<file path="src/rtl/uart_bcd_tx.sv">
// rtl/uart_bcd_tx.sv - parametrised UART transmitter sending packed BCD digits as ASCII
// Digits go out most-significant first, optionally followed by a terminator byte.
module uart_bcd_tx #(
  parameter int          CLK_DIV   = 434,
  parameter int          DIGITS    = 2,
  parameter int          PARITY    = 0,
  parameter int          STOP_BITS = 1,
  parameter int          TERM_EN   = 1,
  parameter logic [7:0]  TERM_CHAR = 8'h0D
) (
  input  logic                  clk,
  input  logic                  rst,
  input  logic                  start,
  input  logic [4*DIGITS-1:0]   bcd,
  output logic                  busy,
  output logic                  done,
  output logic                  tx_out
);

  localparam int BAUD_W    = $clog2(CLK_DIV);
  localparam int CHAR_W    = $clog2(DIGITS + 1);
  localparam int NUM_CHARS = DIGITS + TERM_EN;

  localparam logic [BAUD_W-1:0] BAUD_LAST = BAUD_W'(CLK_DIV - 1);
  localparam logic [CHAR_W-1:0] CHAR_LAST = CHAR_W'(NUM_CHARS - 1);
  localparam logic [CHAR_W-1:0] TERM_IDX  = CHAR_W'(DIGITS);
  localparam logic [3:0]        STOP_LAST = 4'(STOP_BITS - 1);

  typedef enum logic [2:0] {
    S_IDLE,
    S_START,
    S_DATA,
    S_PARITY,
    S_STOP
  } state_t;

  state_t                state_q, state_d;
  logic [BAUD_W-1:0]     baud_cnt_q, baud_cnt_d;
  logic [3:0]            bit_idx_q, bit_idx_d;
  logic [CHAR_W-1:0]     char_idx_q, char_idx_d;
  logic [4*DIGITS-1:0]   bcd_q, bcd_d;
  logic                  tx_q, tx_d;
  logic                  busy_q, busy_d;
  logic                  done_q, done_d;

  logic [4*DIGITS-1:0]   bcd_shift;
  logic [3:0]            digit;
  logic                  is_term;
  logic [7:0]            cur_char;
  logic                  parity_bit;
  logic                  baud_tick;

  always_ff @(posedge clk) begin
    if (rst) begin
      state_q    <= S_IDLE;
      baud_cnt_q <= '0;
      bit_idx_q  <= '0;
      char_idx_q <= '0;
      bcd_q      <= '0;
      tx_q       <= 1'b1;
      busy_q     <= 1'b0;
      done_q     <= 1'b0;
    end else begin
      state_q    <= state_d;
      baud_cnt_q <= baud_cnt_d;
      bit_idx_q  <= bit_idx_d;
      char_idx_q <= char_idx_d;
      bcd_q      <= bcd_d;
      tx_q       <= tx_d;
      busy_q     <= busy_d;
      done_q     <= done_d;
    end
  end

  // Current character is derived from the latched digits, stable for a whole frame.
  always_comb begin
    bcd_shift  = bcd_q >> (4 * (DIGITS - 1 - int'(char_idx_q)));
    digit      = bcd_shift[3:0];
    is_term    = (TERM_EN != 0) && (char_idx_q == TERM_IDX);
    if (is_term) begin
      cur_char = TERM_CHAR;
    end else if (digit > 4'd9) begin
      cur_char = 8'h3F;
    end else begin
      cur_char = {4'h3, digit};
    end
    parity_bit = (^cur_char) ^ (PARITY == 2);
  end

  assign baud_tick = (baud_cnt_q == BAUD_LAST);

  always_comb begin
    state_d    = state_q;
    baud_cnt_d = baud_cnt_q;
    bit_idx_d  = bit_idx_q;
    char_idx_d = char_idx_q;
    bcd_d      = bcd_q;
    tx_d       = tx_q;
    busy_d     = busy_q;
    done_d     = 1'b0;

    case (state_q)
      S_IDLE: begin
        if (start) begin
          bcd_d      = bcd;
          char_idx_d = '0;
          bit_idx_d  = '0;
          baud_cnt_d = '0;
          state_d    = S_START;
          tx_d       = 1'b0;
          busy_d     = 1'b1;
        end
      end
      S_START, S_DATA, S_PARITY, S_STOP: begin
        if (!baud_tick) begin
          baud_cnt_d = baud_cnt_q + 1'b1;
        end else begin
          baud_cnt_d = '0;
          case (state_q)
            S_START: begin
              state_d   = S_DATA;
              bit_idx_d = '0;
              tx_d      = cur_char[0];
            end
            S_DATA: begin
              if (bit_idx_q == 4'd7) begin
                bit_idx_d = '0;
                if (PARITY != 0) begin
                  state_d = S_PARITY;
                  tx_d    = parity_bit;
                end else begin
                  state_d = S_STOP;
                  tx_d    = 1'b1;
                end
              end else begin
                bit_idx_d = bit_idx_q + 4'd1;
                tx_d      = cur_char[bit_idx_q[2:0] + 3'd1];
              end
            end
            S_PARITY: begin
              state_d   = S_STOP;
              bit_idx_d = '0;
              tx_d      = 1'b1;
            end
            default: begin
              if (bit_idx_q != STOP_LAST) begin
                bit_idx_d = bit_idx_q + 4'd1;
                tx_d      = 1'b1;
              end else if (char_idx_q == CHAR_LAST) begin
                state_d    = S_IDLE;
                bit_idx_d  = '0;
                char_idx_d = '0;
                tx_d       = 1'b1;
                busy_d     = 1'b0;
                done_d     = 1'b1;
              end else begin
                // Next start bit follows the last stop bit with no idle gap.
                state_d    = S_START;
                bit_idx_d  = '0;
                char_idx_d = char_idx_q + 1'b1;
                tx_d       = 1'b0;
              end
            end
          endcase
        end
      end
      default: begin
        state_d = S_IDLE;
        tx_d    = 1'b1;
        busy_d  = 1'b0;
      end
    endcase
  end

  assign tx_out = tx_q;
  assign busy   = busy_q;
  assign done   = done_q;

endmodule

</file>
<file path="config.mk">
export PLATFORM = asap7
export DESIGN_NAME = uart_bcd_tx
export DESIGN_NICKNAME = d
export VERILOG_FILES = /design/src/rtl/uart_bcd_tx.sv
export SDC_FILE = /design/constraint.sdc
export NUM_CORES = 1
export LEC_CHECK = 0
export BUFFER_PORTS_ARGS = -buffer_cell BUFx2_ASAP7_75t_R
export CAP_MARGIN = 30
export CORE_ASPECT_RATIO = 1.75
export CORE_MARGIN = 0.75
export CORE_UTILIZATION = 45
export CORNER = WC
export DETAILED_ROUTE_END_ITERATION = 10
export GPL_ROUTABILITY_DRIVEN = 0
export GPL_TIMING_DRIVEN = 0
export MAX_ROUTING_LAYER = M5
export SETUP_SLACK_MARGIN = 2.0
export SYNTH_ARGS = -nofsm -noshare
export SYNTH_HDL_FRONTEND = slang
export SYNTH_SLANG_ARGS = --single-unit
</file>
<file path="constraint.sdc">
# times in ps, capacitances in fF
create_clock -name clk -period 470 [get_ports clk]
set_input_delay 47 -clock clk [delete_from_list [all_inputs] [get_ports clk]]
set_output_delay 47 -clock clk [all_outputs]
set_load 5 [all_outputs]
</file>
After elaboration in Yosys (flattened, before gate mapping):

Cells that the tools add are included.

* register bits: 29
* latch bits: 0
* memory bits (writable): 0
* memory bits (read-only): 0
* input bits: 11
* output and inout bits: 3
* word-level logic and storage cells: 85
* memories kept: 0

* add/subtract/negate cells: 5
* multipliers: 0
* divide/modulo/power cells: 0
* $lt $le $gt $ge: 2
* eq/ne operators: 14
* shifts and indexed selects: 1
* multiplexer cells: 39
* bitwise operators: 2
* reduce and logical (&&, ||, !) cells: 14

Operator list (count)
* $shr 8x32->4: 1
* $mux 4: 5
* $mux 9: 2
* $pmux 9 s2: 1
* $pmux 4 s2: 2
* $mux 1: 12
* $mux 3: 4
* $mux 2: 5
* $ne 2x2->1 const B: 5
* $reduce_and 5->1: 2
* $add 9x1->9 const B: 1
* $eq 9x9->1 const B: 1
* $pmux 3 s3: 1
* $reduce_or 7->1: 1
* $eq 3x2->1 const B: 2
* $mux 6: 1
* $pmux 3 s2: 1
* $reduce_and 2->1: 3
* $ne 5x5->1 const B: 1
* $add 4x1->4 const B: 1
* $eq 4x3->1 const B: 1
* $gt 4x4->1 const B: 1
* $lt 3x4->1 const B: 1
* $pmux 1 s2: 2
* other kinds (19): 20

Depth between registers and ports, before layout:

* depth after elaboration: 11
* gate-level depth with buffers: 8
* mapped depth without buffers: 6

Worst setup path after synthesis:

Ideal clock, no wire load.

* path kind: register to register
* from: register bit_idx_q[2]
* to: register char_idx_q[0]
* setup time: 28.3 ps
* arrival time: 395.5 ps
* required time: 441.7 ps
* path slack: 46.2 ps
* cell stages (with the launch flop): 8
* path buffers: 1
* clock period less this slack: 423.8 ps
* path through: DFFHQNx1 -> AND4x2 -> AND5x1 -> OR3x1 -> BUFx6f -> AND2x4 -> AND4x1 -> OA21x2

* longest elaborated chain between the ends: 3

RTL lines
* start: declaration: line 39 `logic [3:0] bit_idx_q, bit_idx_d;`
* start signal: assignment: line 66 `bit_idx_q <= bit_idx_d;`
* $reduce_bool 4->1: line 146 `if (bit_idx_q != STOP_LAST) begin`
* $ne 2x2->1 (no line)
* $reduce_and 5->1 (no line)
* end signal: assignment: line 67 `char_idx_q <= char_idx_d;`
* end: declaration: line 40 `logic [CHAR_W-1:0] char_idx_q, char_idx_d;`

No other way between the ends.
A chain may end at the register's enable or synchronous reset.

Worst setup path after layout:

* from: register bit_idx_q[2]
* to: register char_idx_q[1]

Same word-level chain as after synthesis.

==> impl_results.md <==
* Setup TNS at 0 ps
* Clock root cell: BUFx2
* Slew @ Worst Pin at approximately 130 ps
* Period Utilization, post-route at 96.2%
* Number of global-route vias before repair at 1,860
* Clock Pin Slew Worst Setup and Hold Paths at 42 ps
* Busiest layer in global routing: M3
* Worst setup SP type: register
* Nets at 258
* Flops & latches, synth at 29
* Status: complete, no violations
* Netlist cell types at 37
* Largest net degree at the start of global routing at 11
* Fmax at approximately 2.2 GHz
* Cells after Synth at 223
* Commonest non-fill, non-tap cell in the layout: BUFx2
* TritonCTS clock tree: built
* HP Class: in2reg
* Remaining DRCs at 0
* Top-area cell type share of the netlist area at 30.8%
* Hold Slack at 24.2 ps
* Die area at 87.6 um^2
* Diodes inserted at 0
* CP endpoint kind: register
* Final hold viol count at 0
* # setup viols final at 0
* Grt M3 use at 17.5%
* Critical path peak fanout at 7
* Mapped Area at 27.5 um^2
* Cell Rows at 38
* Post-DP HPWL at 368 um
* Most frequent cells in the layout: 34 x BUFx2, 29 x DFFHQNx1, 19 x NAND2x1
* WL final at 496 um
* Syn_nets at 234
* Die X at 7.40 um
* Ports at 14
* Fin crit period at 452 ps
* Vias per std cell at 6.02
* Synth area leaders: DFFHQNx1 31%, OA211x2 7.2%, NAND2x1 6.1%, OA21x2 4.5%, NOR2x1 4.1%
* CTS Sinks at 29
* Initial Util at 45.5%
* Initial DRC count at 36
* CTS H-Tree Depth at 2
* Power density over the cells at around 4700 nW/um^2
* Rel. slew slack at approximately 61%
* Sequential share of the synthesized area at 30.8%
* Setup CP Type: reg2reg
* Worst clock skew at 5.98 ps
* Yosys top cell by area: DFFHQNx1
* Syn-to-layout area delta at 14.9%
* Die height at 11.8 um
* M2 usage at 15.6%
* Detailed-route wire length per cell at 1.54 um
* CP Data Required Time at between 500 and 600 ps
* Vias at approximately 1,900
* Ys Warns at 1
* TritonCTS Buffers at 5
* Gr ovfl total at 0
* DRT antenna net count at 0
* PostCTS Resize Cnt at 0
* RSZ-0062 raised after global routing: false
* Core ar. at 60.4 um^2
* Worst VDD drop at 2.78 mV
* Port Buf Inserts at 12
* Fill count at 354
* Max-slew violations at 0
* Max-cap check violation count at 0
* WP data arrival at 512 ps
* Total GRT Usage at 10.3%
* Clock buffer depth at 2
* Share of cells above drive strength 1 at 40.9%
* Pre-antenna DRT Iters at 2
* Leak at between 400 and 500 nW
* Clk Latency, worst-skew pair at roughly 75 ps
* Synthesized area per cell at about 0.12 um^2
* Routing usage on M4 at between 2 and 2.5%
* First-pass GRT wire length at 842 um
-- cell usage after synthesis --
master	instances
OAI22x1	2
BUFx2	12
OA21x2	12
AO21x1	12
OR4x1	3
XOR2x2	4
OR2x2	3
INVx1	18
NAND3x1	1
DFFHQNx1	29
AO32x1	1
AND4x2	1
XNOR2x2	2
AND2x4	2
AND5x1	3
OR3x1	12
BUFx6f	6
NOR3x1	1
OAI21x1	6
BUFx4f	1
AND3x1	8
OR2x4	1
BUFx3	1
AND2x2	11
AND4x1	7
NOR2x1	13
XNOR2x1	1
AOI22x1	1
AO221x1	3
AO21x2	1
AO31x2	1
OR5x1	1
AOI21x1	5
NAND2x1	19
INVx2	1
INVx4	1
OA211x2	17
-- routing by layer --
layer	wire length, um	part of all wire (%)	vias to the layer above
M7	0	0	-
M6	0	0	0
M5	12	2.4	0
M4	17	3.4	17
M3	274	55	52
M2	191	39	1057
M1	-	-	819
-- registers in the layout, summed over array words and instances (netlist names) --
| name | count |
|---|---|
| baud_cnt_q | 9 |
| bcd_q | 8 |
| bit_idx_q | 4 |
| busy | 1 |
| char_idx_q | 2 |
| done | 1 |
| state_q | 3 |
| tx_out | 1 |
-- worst paths after layout --
| check | start | to | slack [ps] | cells past startpoint |
|---|---|---|---|---|
| max | bit_idx_q[2] | char_idx_q[1] | 18 | 7 |
| min | rst | baud_cnt_q[8] | 24 | 3 |
| max reg2reg | bit_idx_q[2] | char_idx_q[1] | 18 | 7 |
| min reg2reg | tx_out | tx_out | 104 | 2 |
-- cells by family after synthesis --
group | synth area share (%)
simple gates | 29.5
compound gates | 25.0
buf+inv | 10.5
flops | 30.8
xor+xnor | 4.14
-- through the flow --
step                      instance area (um^2)  util [%]  power [mW]  worst slack [ps]  cells
final                                     31.5      52.2       0.148              17.9    323
after global routing                      31.5      52.2       0.153              2.49    323
after CTS                                 31.1      51.5       0.147              7.49    318
after detailed placement                  30.5      50.6       0.116              8.02    311
after global placement                    30.5      50.6       0.117              2.10    311
after floorplan                           27.5         -       0.110              46.2    223
-- worst max-delay path: stages (launching register included) --
cell and delay [ps]:
DFFHQNx1 121, AND4x2 77, AND5x1 64, OR3x1 29, BUFx6f 31, AND2x4 33
AND4x1 45, OA21x2 34
-- cell type report --
cell class / count / area [um^2] / area share [%]
multi-input combinational: 154 / 16.1 / 51.1
tap: 76 / 2.22 / 7.03
clock buffer: 7 / 0.554 / 1.76
timing repair buffer: 17 / 1.31 / 4.16
inverter: 20 / 0.933 / 2.96
buffer: 20 / 1.95 / 6.20
sequential: 29 / 8.46 / 26.8
-- repair_timing --
action	in CTS	in global routing
cloned	0	0
hold endpoints to repair	0	1
endpoints found under the setup margin	1	2
pin swaps	1	1
hold buffers	0	1
setup buffers	0	4
-- where the power goes --
part,switching (mW),internal [mW]
Clock,0.0192,0.0131
Combinational,0.0228,0.0255
Sequential,0.00381,0.0633
Note: power is estimated with default switching activity, not from simulation.
